### config.mk
export PLATFORM = ihp-sg13g2
export DESIGN_NAME = rs232c_io
export DESIGN_NICKNAME = d
export VERILOG_FILES = /design/src/rtl/rs232c_io.sv
export SDC_FILE = /design/constraint.sdc
export NUM_CORES = 1
export LEC_CHECK = 0
export BUFFER_PORTS_ARGS = -buffer_cell sg13g2_buf_2
export CORE_ASPECT_RATIO = 0.5
export CORE_MARGIN = 22
export CORE_UTILIZATION = 25
export DETAILED_ROUTE_END_ITERATION = 12
export PLACE_DENSITY_LB_ADDON = 0.12
export SLEW_MARGIN = 20
export SYNTH_ARGS = -nofsm -noshare
export SYNTH_HDL_FRONTEND = slang
export SYNTH_SLANG_ARGS = --single-unit
export TNS_END_PERCENT = 20
### constraint.sdc
create_clock -name clk -period 8.76 [get_ports clk]
set_input_delay 2.628 -clock clk [delete_from_list [all_inputs] [get_ports clk]]
set_output_delay 2.628 -clock clk [all_outputs]
set_load 0.03 [all_outputs]
### src/rtl/rs232c_io.sv
// rs232c_io: byte/word I/O dispatcher between the execute stage and UART FIFOs.
// One FIFO access per byte with a gap cycle; stalls the CPU until done.
module rs232c_io #(
    parameter int BYTES = 4,
    localparam int DW = 8 * BYTES
) (
    input  logic          clk,
    input  logic          rst,
    input  logic          inst_valid,
    input  logic [31:0]   inst,
    input  logic [DW-1:0] rt,
    output logic          stall,
    output logic          push_send_data,
    output logic [7:0]    send_data,
    input  logic          tx_full,
    input  logic          rx_wait,
    input  logic [7:0]    received_data,
    output logic          rx_pop,
    output logic          enable,
    output logic          float,
    output logic [4:0]    addr,
    output logic [DW-1:0] data
);

    localparam logic [5:0] INPUTW  = 6'b111100;
    localparam logic [5:0] INPUTB  = 6'b111101;
    localparam logic [5:0] OUTPUTB = 6'b111110;
    localparam logic [5:0] OUTPUTW = 6'b111111;

    typedef enum logic [2:0] {
        IDLE,
        RX_POLL,
        RX_GAP,
        WB,
        TX_POLL,
        TX_GAP
    } state_t;

    state_t state, state_nxt;

    logic [5:0]    op;
    logic          is_rx;
    logic          is_tx;
    logic          is_word;
    logic          accept;
    logic          last;
    logic [3:0]    idx;
    logic [3:0]    cnt;
    logic [4:0]    rd_q;
    logic [DW-1:0] rt_q;
    logic [DW-1:0] asm_q;
    logic [7:0]    tx_byte;
    logic          unused_inst;

    assign op          = inst[31:26];
    assign is_rx       = (op == INPUTB) | (op == INPUTW);
    assign is_tx       = (op == OUTPUTB) | (op == OUTPUTW);
    assign is_word     = (op == INPUTW) | (op == OUTPUTW);
    assign accept      = inst_valid & (is_rx | is_tx) & (state == IDLE);
    assign last        = (idx == cnt - 4'd1);
    assign unused_inst = ^{inst[25:21], inst[15:0]};

    // Select the operand byte addressed by the current byte index.
    always_comb begin
        tx_byte = rt_q[7:0];
        for (int b = 0; b < BYTES; b++) begin
            if (idx == b[3:0]) begin
                tx_byte = rt_q[8*b +: 8];
            end
        end
    end

    // State register.
    always_ff @(posedge clk or posedge rst) begin
        if (rst) begin
            state <= IDLE;
        end else begin
            state <= state_nxt;
        end
    end

    // Next-state logic: poll, then a gap cycle so FIFO flags can settle.
    always_comb begin
        state_nxt = state;
        unique case (state)
            IDLE: begin
                if (accept) begin
                    state_nxt = is_rx ? RX_POLL : TX_POLL;
                end
            end
            RX_POLL: begin
                if (!rx_wait) begin
                    state_nxt = RX_GAP;
                end
            end
            RX_GAP: begin
                state_nxt = last ? WB : RX_POLL;
            end
            WB: begin
                state_nxt = IDLE;
            end
            TX_POLL: begin
                if (!tx_full) begin
                    state_nxt = TX_GAP;
                end
            end
            TX_GAP: begin
                state_nxt = last ? IDLE : TX_POLL;
            end
            default: begin
                state_nxt = IDLE;
            end
        endcase
    end

    // Registered strobes, operand latches and little-endian byte assembly.
    always_ff @(posedge clk or posedge rst) begin
        if (rst) begin
            push_send_data <= 1'b0;
            send_data      <= 8'h00;
            rx_pop         <= 1'b0;
            enable         <= 1'b0;
            addr           <= 5'd0;
            data           <= '0;
            idx            <= 4'd0;
            cnt            <= 4'd1;
            rd_q           <= 5'd0;
            rt_q           <= '0;
            asm_q          <= '0;
        end else begin
            push_send_data <= 1'b0;
            rx_pop         <= 1'b0;
            enable         <= 1'b0;
            unique case (state)
                IDLE: begin
                    if (accept) begin
                        rd_q  <= inst[20:16];
                        rt_q  <= rt;
                        cnt   <= is_word ? 4'(BYTES) : 4'd1;
                        idx   <= 4'd0;
                        asm_q <= '0;
                    end
                end
                RX_POLL: begin
                    if (!rx_wait) begin
                        rx_pop <= 1'b1;
                        for (int b = 0; b < BYTES; b++) begin
                            if (idx == b[3:0]) begin
                                asm_q[8*b +: 8] <= received_data;
                            end
                        end
                    end
                end
                RX_GAP: begin
                    idx <= idx + 4'd1;
                    if (last) begin
                        enable <= 1'b1;
                        addr   <= rd_q;
                        data   <= asm_q;
                    end
                end
                TX_POLL: begin
                    if (!tx_full) begin
                        push_send_data <= 1'b1;
                        send_data      <= tx_byte;
                    end
                end
                TX_GAP: begin
                    idx <= idx + 4'd1;
                end
                default: begin
                end
            endcase
        end
    end

    // Stall covers the accept cycle combinationally, then every busy cycle.
    always_comb begin
        stall = (state != IDLE) | accept;
        float = 1'b0;
    end

endmodule

### ihp-sg13g2_excerpts/config.mk
# Excerpt of ihp-sg13g2/config.mk
# A value set with ?= is a default, which the design's own settings replace.
export DONT_USE_CELLS += \
sg13g2_lgcp_1 \
sg13g2_sighold \
sg13g2_slgcp_1 \
sg13g2_dfrbp_2
export MIN_ROUTING_LAYER    ?= Metal2
export MAX_ROUTING_LAYER    ?= Metal5
### ihp-sg13g2_excerpts/tech.lef
# Excerpt of ihp-sg13g2/lef/sg13g2_tech.lef
LAYER Metal1
  TYPE ROUTING ;
  DIRECTION HORIZONTAL ;
  PITCH 0.42 ;
  WIDTH 0.16 ;
END Metal1
LAYER Metal2
  TYPE ROUTING ;
  DIRECTION VERTICAL ;
  PITCH 0.48 ;
  WIDTH 0.20 ;
END Metal2
LAYER Metal3
  TYPE ROUTING ;
  DIRECTION HORIZONTAL ;
  PITCH 0.42 ;
  WIDTH 0.20 ;
END Metal3
LAYER Metal4
  TYPE ROUTING ;
  DIRECTION VERTICAL ;
  PITCH 0.48 ;
  WIDTH 0.20 ;
END Metal4
LAYER Metal5
  TYPE ROUTING ;
  DIRECTION HORIZONTAL ;
  PITCH 0.42 ;
  WIDTH 0.20 ;
END Metal5
# Excerpt of ihp-sg13g2/lef/sg13g2_stdcell.lef
SITE CoreSite
  CLASS CORE ;
  SIZE 0.48 BY 3.78 ;
END CoreSite
### ihp-sg13g2_excerpts/setRC.tcl
# Excerpt of ihp-sg13g2/setRC.tcl
# kohm/um and pF/um, for estimates until the routed wires are extracted.
set_layer_rc -layer Metal2 -resistance 2.53519E-03 -capacitance 1.69121E-04
set_layer_rc -layer Metal3 -resistance 1.54329E-03 -capacitance 1.82832E-04
set_layer_rc -layer Metal4 -resistance 6.31424E-04 -capacitance 1.66454E-04
set_layer_rc -layer Metal5 -resistance 6.84051E-04 -capacitance 8.57431E-05
set_wire_rc -signal -resistance 2.07259E-03 -capacitance 1.73072E-04
set_wire_rc -clock -resistance 2.48603E-03 -capacitance 1.44812E-04
### ihp-sg13g2_excerpts/cells.lib
/* Excerpt of the cell library that the flow read, with its values unchanged. Cells: for some kinds
   of gate, the type with the most total area after synthesis of the first run. It also covers part
   of the worst setup path after synthesis of the first run. Delay tables are given for some arcs of
   that path, cut to the rows and columns near its slews and loads. The other tables are samples,
   cut to their first index points. Other cells, attributes and tables are omitted. */
/* ihp-sg13g2/lib/sg13g2_stdcell_typ_1p20V_25C.lib */
library (sg13g2_stdcell_typ_1p20V_25C) {
  delay_model : table_lookup;
  capacitive_load_unit (1,pf);
  leakage_power_unit : "1pW";
  time_unit : "1ns";
  voltage_unit : "1V";
  nom_temperature : 25;
  nom_voltage : 1.2;
  operating_conditions (sg13g2_stdcell_typ_1p20V_25C) {
    process : 1;
    temperature : 25;
    voltage : 1.2;
  }
  lu_table_template (TIMING_DELAY_7x7ds1) {
    variable_1 : input_net_transition;
    variable_2 : total_output_net_capacitance;
  }
  power_lut_template (passive_POWER_7x1ds1) {
    variable_1 : input_transition_time;
  }
  cell (sg13g2_a22oi_1) {
    area : 10.8486;
    cell_leakage_power : 138.865;
    pin (Y) {
      direction : "output";
      function : "!((A1*A2)+(B1*B2))";
    }
    pin (A1) {
      direction : "input";
      capacitance : 0.00310361;
    }
    pin (A2) {
      direction : "input";
      capacitance : 0.00309569;
    }
    pin (B1) {
      direction : "input";
      capacitance : 0.00303787;
    }
    pin (B2) {
      direction : "input";
      capacitance : 0.00301539;
    }
  }
  cell (sg13g2_and4_1) {
    area : 14.5152;
    pin (X) {
      direction : "output";
      function : "(A*B*C*D)";
      timing () {
        related_pin : "D";
        timing_sense : positive_unate;
        timing_type : combinational;
        cell_rise (TIMING_DELAY_7x7ds1) {
          index_1 ("0.0186, 0.0966");
          index_2 ("0.001, 0.0234");
          values ( \
            "0.139669, 0.222515", \
            "0.167619, 0.250848" \
          );
        }
      }
    }
    pin (A) {
      direction : "input";
      capacitance : 0.00236977;
    }
    pin (B) {
      direction : "input";
      capacitance : 0.00249579;
    }
    pin (C) {
      direction : "input";
      capacitance : 0.00249119;
    }
    pin (D) {
      direction : "input";
      capacitance : 0.00249915;
    }
  }
  cell (sg13g2_buf_2) {
    area : 9.072;
    pin (X) {
      direction : "output";
      function : "A";
      timing () {
        related_pin : "A";
        timing_sense : positive_unate;
        timing_type : combinational;
        cell_rise (TIMING_DELAY_7x7ds1) {
          index_1 ("0.0186, 0.0966, 0.174");
          index_2 ("0.001, 0.0468");
          values ( \
            "0.0560683, 0.126202", \
            "0.0935084, 0.164723", \
            "0.117733, 0.190429" \
          );
        }
      }
    }
    pin (A) {
      direction : "input";
      capacitance : 0.00261926;
    }
  }
  cell (sg13g2_dfrbpq_1) {
    area : 48.9888;
    cell_leakage_power : 510.516;
    pin (Q) {
      direction : "output";
      function : "IQ";
    }
    pin (CLK) {
      direction : "input";
      capacitance : 0.00276968;
      internal_power () {
        rise_power (passive_POWER_7x1ds1) {
          index_1 ("0.0186, 0.0966, 0.174");
          values ( \
            "0.0110468, 0.0106605, 0.0106869" \
          );
        }
      }
    }
    pin (D) {
      direction : "input";
      capacitance : 0.00141962;
    }
    pin (RESET_B) {
      direction : "input";
      capacitance : 0.00508666;
    }
    ff (IQ,IQN) {
      clear : "RESET_B'";
      clocked_on : "CLK";
      next_state : "D";
    }
  }
  cell (sg13g2_mux2_1) {
    area : 18.144;
    cell_leakage_power : 246.339;
    pin (X) {
      direction : "output";
      function : "(!S*A0)+(S*A1)";
    }
    pin (A0) {
      direction : "input";
      capacitance : 0.00278055;
    }
    pin (A1) {
      direction : "input";
      capacitance : 0.00288461;
    }
    pin (S) {
      direction : "input";
      capacitance : 0.00505031;
    }
  }
  cell (sg13g2_nand2_1) {
    area : 7.2576;
    cell_leakage_power : 81.2456;
    pin (Y) {
      direction : "output";
      function : "!(A*B)";
      timing () {
        related_pin : "A";
        timing_sense : negative_unate;
        timing_type : combinational;
        cell_rise (TIMING_DELAY_7x7ds1) {
          index_1 ("0.0186, 0.0966");
          index_2 ("0.0234, 0.039, 0.0648");
          values ( \
            "0.0868603, 0.130096, 0.20142", \
            "0.129513, 0.174291, 0.246105" \
          );
        }
      }
      timing () {
        related_pin : "B";
        timing_sense : negative_unate;
        timing_type : combinational;
        cell_fall (TIMING_DELAY_7x7ds1) {
          index_1 ("0.0186, 0.0966, 0.174");
          index_2 ("0.001, 0.0234, 0.039");
          values ( \
            "0.0350609, 0.128175, 0.191859", \
            "0.0596944, 0.16506, 0.229528", \
            "0.0739712, 0.196359, 0.264002" \
          );
        }
      }
    }
    pin (A) {
      direction : "input";
      capacitance : 0.00288593;
    }
    pin (B) {
      direction : "input";
      capacitance : 0.00297812;
    }
  }
  cell (sg13g2_o21ai_1) {
    area : 9.072;
    cell_leakage_power : 126.64;
    pin (Y) {
      direction : "output";
      function : "!((A1+A2)*B1)";
    }
    pin (A1) {
      direction : "input";
      capacitance : 0.00337155;
    }
    pin (A2) {
      direction : "input";
      capacitance : 0.0033406;
    }
    pin (B1) {
      direction : "input";
      capacitance : 0.00320963;
    }
  }
}
Word level (Yosys, flattened, before mapping)
Index checks and enable logic that the tools add are counted.
{ "classes": {"add_sub_neg": 2, "n_eq_ne": 19, "muxes": 26, "n_bitwise": 8, "n_reduce_logical": 15} }
{ "ops": {"columns": ["operator", "count"], "rows": [
  ["2-to-1 mux 32 bit", 2],
  ["one-hot mux 32 bit (2 select lines)", 1],
  ["2-to-1 mux 8 bit", 7],
  ["== test 6 bit (second input constant)", 4],
  ["2-to-1 mux 3 bit", 6],
  ["AND reduction 4 bit", 4],
  ["one-hot mux 3 bit (5 select lines)", 1],
  ["inequality test 2 bit (second input constant)", 7],
  ["== test 4 x 2 -> 1 bit (second input constant)", 2],
  ["one-hot mux 4 bit (2 select lines)", 1],
  ["AND reduction 2 bit", 4],
  ["== test 3 bit (second input constant)", 2],
  ["2-to-1 mux 1 bit", 6],
  ["bitwise OR 1 bit", 5],
  ["adder 4 x 1 -> 4 bit (second input constant)", 1],
  ["== test 4 x 1 -> 1 bit (second input constant)", 1],
  ["== test 4 bit", 1],
  ["zero test 4 bit", 1],
  ["2-to-1 mux 4 bit", 1],
  ["nonzero test 2 bit", 2],
  ["subtractor 4 x 1 -> 4 bit (second input constant)", 1],
  ["== test 3 x 1 -> 1 bit (second input constant)", 1],
  ["== test 3 x 2 -> 1 bit (second input constant)", 1],
  ["zero test 3 bit", 1],
  ["other kinds (6)", 7]
]} }
{ "totals": {"regBits": 128, "out_inout_bits": 50} }

Longest topological paths before layout
Gate-level depths: netlist of the first run.
{ "logic_depth": {"word_depth": 7, "depth_mapped": 10} }

Worst setup path after synthesis of the first run
OpenSTA, ideal clock, no wires.
{ "synth_path": {"path_type": "input port to output port", "startpoint": "input port inst[31]", "endpoint": "output port stall", "arrival_time_ns": 3.063, "required_time_ns": 6.132, "path_slack_ns": 3.069, "stages": 4, "path_cell_list": "and4_1 buf_2 nand2_1 nand2_1"} }
{ "synth_via": {"elab_chain_len": 6, "elab_cells_between_ends": 10} }
{ "synth_rtl": {"columns": ["element", "line", "rtl"], "rows": [
  ["from (decl)", "10", "input logic [31:0] inst,"],
  ["== test 6 bit (on tied branches)", "56, 57", null],
  ["bitwise OR 1 bit (on tied branches)", "56, 57", null],
  ["bitwise OR 1 bit (*)", "59", "assign accept = inst_valid & (is_rx | is_tx) & (state == IDLE);"],
  ["AND 1 bit (*) (2 in series)", "59", null],
  ["bitwise OR 1 bit (*)", "179", "stall = (state != IDLE) | accept;"],
  ["to (decl)", "12", "output logic stall,"]
]} }
Mark *: on every way between the ends. The rest lies on a longest branch, timed or not.

Worst setup path after layout of the first run
Same ends and word-level chain as after synthesis.

Cells and area after synthesis of the first run, for the excerpt's cell types
{ "synth_cell_usage": {"columns": ["cell_type", "count", "total_area_um2"], "rows": [
  ["dfrbpq_1", 126, 6172.6],
  ["mux2_1", 106, 1923.3],
  ["o21ai_1", 38, 344.7],
  ["nand2_1", 23, 166.9],
  ["a22oi_1", 14, 151.9],
  ["buf_2", 11, 99.8],
  ["and4_1", 2, 29.0],
  ["other types (24)", 139, 1384.4],
  ["total", 459, 10272.6]
]} }

Slew, load and delay along the worst setup path after synthesis of the first run
OpenSTA, ideal clock, no wires.
{ "synth_path_start": {"path_type": "input port to output port", "port_arrival_ns": 2.6280} }
{ "synth_path_arcs": {"columns": ["cell_type", "pins", "edges", "input_slew_ns", "fanout", "load_cap_pF", "cell_delay_ns", "t_out_ns"], "rows": [
  ["and4_1", "D->X", "rise->rise", 0.0000, 1, 0.0027, 0.1392, 2.7672],
  ["buf_2", "A->X", "rise->rise", 0.0373, 6, 0.0178, 0.0909, 2.8580],
  ["nand2_1", "B->Y", "rise->fall", 0.0483, 2, 0.0083, 0.0763, 2.9344],
  ["nand2_1", "A->Y", "fall->rise", 0.0609, 1, 0.0300, 0.1287, 3.0630]
]} }
{ "synth_capture": {"arrival_time_ns": 3.0630, "required_time_ns": 6.1320, "path_slack_ns": 3.0690} }

==> results of run 1 <==
stage by stage:
step / util (%) / std cells / instance area [µm²]
after floorplan: - / 459 / 10300
after global placement: 27.7 / 577 / 11100
after detailed placement: 27.7 / 577 / 11100
after CTS: 33.3 / 628 / 13300
after global routing: 33.3 / 628 / 13300
final: 33.3 / 628 / 13300
report_power, final:
group | internal, mW | switching, mW | total [mW]
logic | 0.147 | 0.187 | 0.334
clock network | 0.809 | 0.263 | 1.07
registers | 0.968 | 0.0493 | 1.02
total | 1.92 | 0.499 | 2.43
worst max-delay path by stage:
| stage | endpoint | from | slack (ns) | cells past startpoint |
|---|---|---|---|---|
| floorplan | stall | inst[31] | 3.07 | 4 |
| global placement | stall | inst[31] | 2.95 | 5 |
| detailed placement | stall | inst[31] | 2.94 | 5 |
| CTS | stall | inst[31] | 2.94 | 5 |
| global route | stall | inst[31] | 2.91 | 5 |
| finish | stall | inst[31] | 2.96 | 5 |
routing by layer:
layer	track usage [%]	wire (µm)
Metal3	7.47	9120
Metal2	11.2	12000
Metal5	0	9
Metal4	0	65
final cells by class:
type / count / area, µm²
clock buffers: 49 / 2220
clock inverters: 2 / 10.9
fillers: 2527 / 26700
inverters: 19 / 103
multi-input cells: 276 / 3510
flip-flops and latches: 126 / 6170
tie cells: 1 / 7.26
repair buffers: 155 / 1310
registers in the layout (all words and copies together) (netlist names):
| name | flops |
|---|---|
| addr | 5 |
| send_data | 8 |
| enable | 1 |
| rx_pop | 1 |
| asm_q | 32 |
| rt_q | 32 |
| state | 3 |
| data | 32 |
| cnt | 2 |
| rd_q | 5 |
| push_send_data | 1 |
| idx | 4 |
critical path, cell delays in order:
cell and delay (ns):
buf_2 0.05, and4_1 0.22, nand2_1 0.11, nand2_1 0.05, buf_2 0.11
cells by family after synthesis:
| group | synth area share (%) |
|---|---|
| AOI/OAI and AO/OA | 6.87 |
| muxes | 18.7 |
| xor gates and xnor gates | 0.283 |
| DFF | 60.1 |
| buffers and inverters | 5.67 |
| other | 0.0707 |
| and+or+nand+nor | 8.30 |
cell usage in the layout (no fill, tap or decap), types with 3 or more instances in the layout:
| master | count |
|---|---|
| dfrbpq_1 | 126 |
| mux2_1 | 106 |
| buf_2 | 104 |
| buf_1 | 51 |
| buf_16 | 49 |
| o21ai_1 | 38 |
| nand2_1 | 23 |
| inv_1 | 21 |
| a22oi_1 | 14 |
| a21oi_1 | 14 |
| and2_1 | 13 |
| nor3_1 | 13 |
| nand2b_1 | 13 |
| nor2_1 | 11 |
| nand3_1 | 5 |
| nor2b_1 | 3 |
| or2_1 | 3 |
| a21o_1 | 3 |
| or3_1 | 3 |
| a221oi_1 | 3 |
==> run_results.csv, run 1 <==
group,metric,value,unit
synthesis,synth.distinct_cells,31,
synthesis,synth_top_area_share,60.1,%
worst_setup_path,worstPathRequired,6.13,ns
hold_path,hold_path.class,"register to register",
worst_setup_path,reg2reg_depth,9,
detailed_routing,drtPass1Iterations,4,
worst_setup_path,r2r_slack,6.57,ns
timing,drv_fanout,1,
pwr,p_leak,1780,nW
synthesis,netlist_top_cells_area,"dfrbpq_1 (60%), mux2_1 (19%), o21ai_1 (3.4%)",
floorplanning,fp.dieW,331,µm
placement,place.gp.congestion,0.475,
detailed_routing,ant_nets,0,
clock_network,numCtsBuffers,49,
pwr,vdd_drop_max,1.61,mV
timing,max_freq,172,MHz
placement,place_hpwl,16.0,mm
timing,finClkSkew,0.00439,ns
floorplanning,die_area,61900,µm²
global_route,grt_max_degree,17,
outcome,status,"complete, but fails checks",
placement,post-place-ws,2.94,ns
clock_network,cts_tree,"done",
synthesis,avgSynthCellArea,22.4,µm²
pwr,power,2.43,mW
clock_network,clk_path_buf_depth,3,
detailed_routing,drtIter0Drc,149,
worst_setup_path,r2r-start,"idx[0]$_DFFE_PP0P_",
detailed_routing,routed_wl,21.2,mm
global_route,antenna_found_initial,0,
timing,hold_viol_final,0,
worst_setup_path,path_max_fanout,6,
floorplanning,core-area,40100,µm²
global_route,grt_use_total,4.58,%
global_route,grt_pass1_wl,32.0,mm
clock_network,ctsHtreeMaxLevel,5,
worst_setup_path,arrival,3.17,ns
worst_setup_path,r2r-end,"addr[4]$_DFFE_PP0P_",
timing,period_share,66.2,%
synthesis,syn_inst,459,
synthesis,syn_nets,536,
cells_and_area,synthToLayoutAreaGrowth,29.9,%
floorplanning,rows,37,
pwr,p_per_area,182,nW/µm²
detailed_routing,vias,3767,
hold_path,hold_depth,2,
floorplanning,tap_cells,0,
timing,timing.max_slew.rel_slack,69.1,%
clock_network,cts_resized,0,
synthesis,post-synth-top-count-cell,"dfrbpq_1",
clock_network,clk_pin_slew,0.02,ns
timing,tns,0,ns
job,drv_cap,0,
synthesis,ys_seq_elements,126,
detailed_routing,routedWlPerCell,33.8,µm
synthesis,synthFlopType,"dfrbpq_1",
synthesis,ys_warn_count,1,
clock_network,post-cts-setup-buffer-count,0,
timing,rsz0062_at_grt,"false",
hold_path,min_from,"send_data[1]$_DFFE_PP0P_",
timing,whs,0.286,ns
timing,tightest_slew,0.774,ns
worst_setup_path,endpoint_kind,"output port",
worst_setup_path,critical_path_class,"primary input to output port",
cells_and_area,layout-drive-gt1-share,24.7,%
clock_network,clk_latency,0.28,ns
clock_network,postCtsHoldBufs,0,
timing,fin_crit,5.80,ns
floorplanning,initial_core_util,25.6,%
synthesis,ys_seq_area_share,60.1,%
synthesis,synth_top_cell_by_area,"dfrbpq_1",
placement,io_buffers,104,
timing,finalMaxSlewViolations,0,
global_route,grt_pass1_vias,4280,
cells_and_area,diodes,0,
detailed_routing,viasPerCell,6.00,
floorplanning,ios,127,
global_route,grt_overflow_total,0,
timing,setup_viol_count_final,0,
clock_network,cts_root_buf,"buf_16",
synthesis,ys_top_cells_by_count,"dfrbpq_1 (126), mux2_1 (106), o21ai_1 (38), nand2_1 (23), inv_1 (19)",
hold_path,hold_path_end,"send_data[1]$_DFFE_PP0P_",
synthesis,netlist_area,10300,µm²
detailed_routing,drc,0,
cells_and_area,fin_nets,705,
outcome,violations,"fanout limit",
floorplanning,die_h,187,µm
timing,layout_setup_ws,2.96,ns
clock_network,clkSinkCount,126,
worst_setup_path,cp-start-kind,"primary input",
No activity file was read; power rests on OpenSTA's default activity.
==> inputs of run 2 (changes only) <==
- ABC_AREA: unset -> 1
- clock period: 8.76 -> 5.4 ns (I/O delays scaled with it)
==> run 2 against run 1 <==
Net effect: the run still ends with fanout limit unresolved; die area rose by 2.0%; synthesized area grew 2.4%; synthesized cell count rose by 39%; flip-flop and latch count stayed put; total power is 68% higher.
==> run_results.csv, run 2 <==
group,metric,value,unit
outcome,status,"complete, but fails checks",
outcome,violations,"fanout limit",
synthesis,ys_seq_elements,126,
clock_network,postCtsHoldBufs,0,
synthesis,ys_warn_count,1,
worst_setup_path,critical_path_class,"primary input to output port",
worst_setup_path,r2r_slack,3.63,ns
clock_network,ctsHtreeMaxLevel,5,
worst_setup_path,path_max_fanout,4,
cells_and_area,layout_common_cells,"nand2_1 (201), dfrbpq_1 (126), buf_2 (104), buf_1 (69), nand3_1 (54)",
cells_and_area,final_common_cell,"nand2_1",
timing,drv_fanout,1,
timing,tightest_slew,0.320,ns
detailed_routing,drtIter0Drc,121,
clock_network,cts_resized,0,
detailed_routing,routedWlPerCell,27.3,µm
global_route,busiest_layer,"Metal2",
timing,tns,0,ns
global_route,metal3_usage,7.88,%
synthesis,syn_nets,714,
synthesis,syn_inst,637,
floorplanning,ios,127,
timing,finClkSkew,0.00457,ns
timing,fin_crit,3.75,ns
clock_network,numCtsBuffers,49,
synthesis,netlist_top_cells_area,"dfrbpq_1 (59%), nand2_1 (14%), nand3_1 (4.7%)",
floorplanning,initial_core_util,25.3,%
timing,timing.max_slew.rel_slack,87.2,%
pwr,p_per_area,296,nW/µm²
clock_network,cts_tree,"done",
detailed_routing,vias,4535,
synthesis,post-synth-top-count-cell,"nand2_1",
worst_setup_path,slowest_stage,"nor2_1",
floorplanning,die_area,63200,µm²
synthesis,synthFlopType,"dfrbpq_1",
cells_and_area,synthToLayoutAreaGrowth,31.0,%
cells_and_area,diodes,0,
timing,hold_viol_final,0,
floorplanning,fp.dieW,334,µm
worst_setup_path,crit_end,"stall",
cells_and_area,reg_top3,"asm_q x32, data x32, rt_q x32",
detailed_routing,routed_wl,22.5,mm
placement,place.gp.congestion,0.509,
worst_setup_path,r2r-start,"state[0]$_DFFE_PP0P_",
global_route,use_metal4,0,%
detailed_routing,viasPerCell,5.50,
cells_and_area,layout-drive-gt1-share,20.4,%
detailed_routing,ant_nets,0,
synthesis,netlist_area,10500,µm²
synthesis,avgSynthCellArea,16.5,µm²
cells_and_area,fin_nets,901,
synthesis,ys_top_cells_by_count,"nand2_1 (201), dfrbpq_1 (126), nand3_1 (54), a21oi_1 (44), nor2_1 (43)",
worst_setup_path,cp-start-kind,"primary input",
floorplanning,rows,38,
timing,setup_viol_count_final,0,
cells_and_area,nFillCells,2782,
detailed_routing,drc,0,
worst_setup_path,r2r-end,"asm_q[23]$_DFFE_PP0P_",
placement,place_hpwl,17.6,mm
clock_network,clkSinkCount,126,
clock_network,clk_path_buf_depth,3,
global_route,grt_max_degree,17,
clock_network,cts_root_buf,"buf_16",
timing,whs,0.282,ns
global_route,antenna_found_initial,0,
pwr,vdd_drop_max,4.22,mV
timing,max_freq,267,MHz
clock_network,clk_latency,0.28,ns
floorplanning,die_h,189,µm
global_route,grt_use_total,4.87,%
worst_setup_path,crit_top_cell,"nand2_1",
pwr,p_leak,1820,nW
synthesis,synth_top_area_share,58.7,%
worst_setup_path,path_depth,6,
global_route,grt_overflow_total,0,
synthesis,synth.distinct_cells,26,
worst_setup_path,critPathLaunch,"inst[29]",
hold_path,hold_path.class,"register to register",
placement,io_buffers,104,
synthesis,ys_seq_area_share,58.7,%
worst_setup_path,worstPathRequired,3.78,ns
timing,rsz0062_at_grt,"false",
floorplanning,core-area,41600,µm²
timing,period_share,69.4,%
global_route,grt_pass1_vias,5148,
worst_setup_path,max_stage_delay,0.13,ns
worst_setup_path,crit_buf_inv,2,
global_route,metal2_usage,12.0,%
clock_network,clk_pin_slew,0.02,ns
floorplanning,tap_cells,0,
worst_setup_path,reg2reg_depth,9,
worst_setup_path,worstPathCellList,"buf_2 > nand2_1 > nor2_1 > nand2_1 > nand2_1 > buf_2",
job,drv_cap,0,
worst_setup_path,endpoint_kind,"output port",
timing,finalMaxSlewViolations,0,
synthesis,synth_top_cell_by_area,"dfrbpq_1",
worst_setup_path,crit_family,"simple AND/OR/NAND/NOR gates",
detailed_routing,drtPass1Iterations,4,
clock_network,post-cts-setup-buffer-count,0,
global_route,grt_pass1_wl,35.3,mm
worst_setup_path,arrival,2.13,ns
run 2: metal layers:
layer	wire length, µm	share of wire [%]	vias to the layer above
Metal4	91	0.40	0
Metal1	-	-	2558
Metal5	0	0	-
Metal3	9680	43	18
Metal2	12700	57	1959
run 2: report_power, final:
group | internal (mW) | total [mW] | switching [mW]
Clock | 1.31 | 1.73 | 0.420
Combinational | 0.214 | 0.628 | 0.414
Sequential | 1.63 | 1.71 | 0.0852
Total | 3.15 | 4.08 | 0.920
run 2: cell families after synthesis:
family / Yosys count / synth area share [%]
AOI/OAI and AO/OA: 52 / 4.53
xor gates and xnor gates: 2 / 0.276
buffers and inverters: 81 / 6.24
DFF: 126 / 58.7
muxes: 13 / 2.24
other: 1 / 0.0690
and+or+nand+nor: 362 / 28.0
run 2: final cells by class:
class | count | area, µm² | share of cell area (%)
flip-flops and latches | 126 | 6170 | 44.8
multi-input cells | 429 | 3690 | 26.7
clock buffers | 49 | 2220 | 16.1
repair buffers | 173 | 1440 | 10.5
inverters | 44 | 245 | 1.78
clock inverters | 2 | 10.9 | 0.0790
tie cells | 1 | 7.26 | 0.0526
run 2: through the flow:
step	cells	instance area (µm²)	worst slack (ns)	power, mW	util (%)
3_5_place_dp	773	11600	1.65	2.36	27.7
6_report	824	13800	1.65	4.08	33.1
3_3_place_gp	773	11600	1.66	2.36	27.7
2_1_floorplan	637	10500	1.42	2.17	-
4_1_cts	824	13800	1.65	4.11	33.1
5_1_grt	824	13800	1.57	4.26	33.1
run 2: how the worst min path moves through the flow:
| stage | endpoint | from | cells past startpoint | slack, ns |
|---|---|---|---|---|
| 6_report | data[5]$_DFFE_PP0P_ | data[5]$_DFFE_PP0P_ | 2 | 0.28 |
| 5_1_grt | asm_q[11]$_DFFE_PP0P_ | asm_q[11]$_DFFE_PP0P_ | 2 | 0.29 |
| 4_1_cts | asm_q[11]$_DFFE_PP0P_ | asm_q[11]$_DFFE_PP0P_ | 2 | 0.29 |
| 3_3_place_gp | data[5]$_DFFE_PP0P_ | data[5]$_DFFE_PP0P_ | 2 | 0.28 |
| 2_1_floorplan | asm_q[15]$_DFFE_PP0P_ | asm_q[15]$_DFFE_PP0P_ | 2 | 0.27 |
| 3_5_place_dp | data[22]$_DFFE_PP0P_ | data[22]$_DFFE_PP0P_ | 2 | 0.28 |
run 2: tightest hold or removal path, delay by kind of cell (launching register included):
family | cells | cell delay (ns)
AND/OR/NAND/NOR | 2 | 0.08
flip-flops | 1 | 0.17
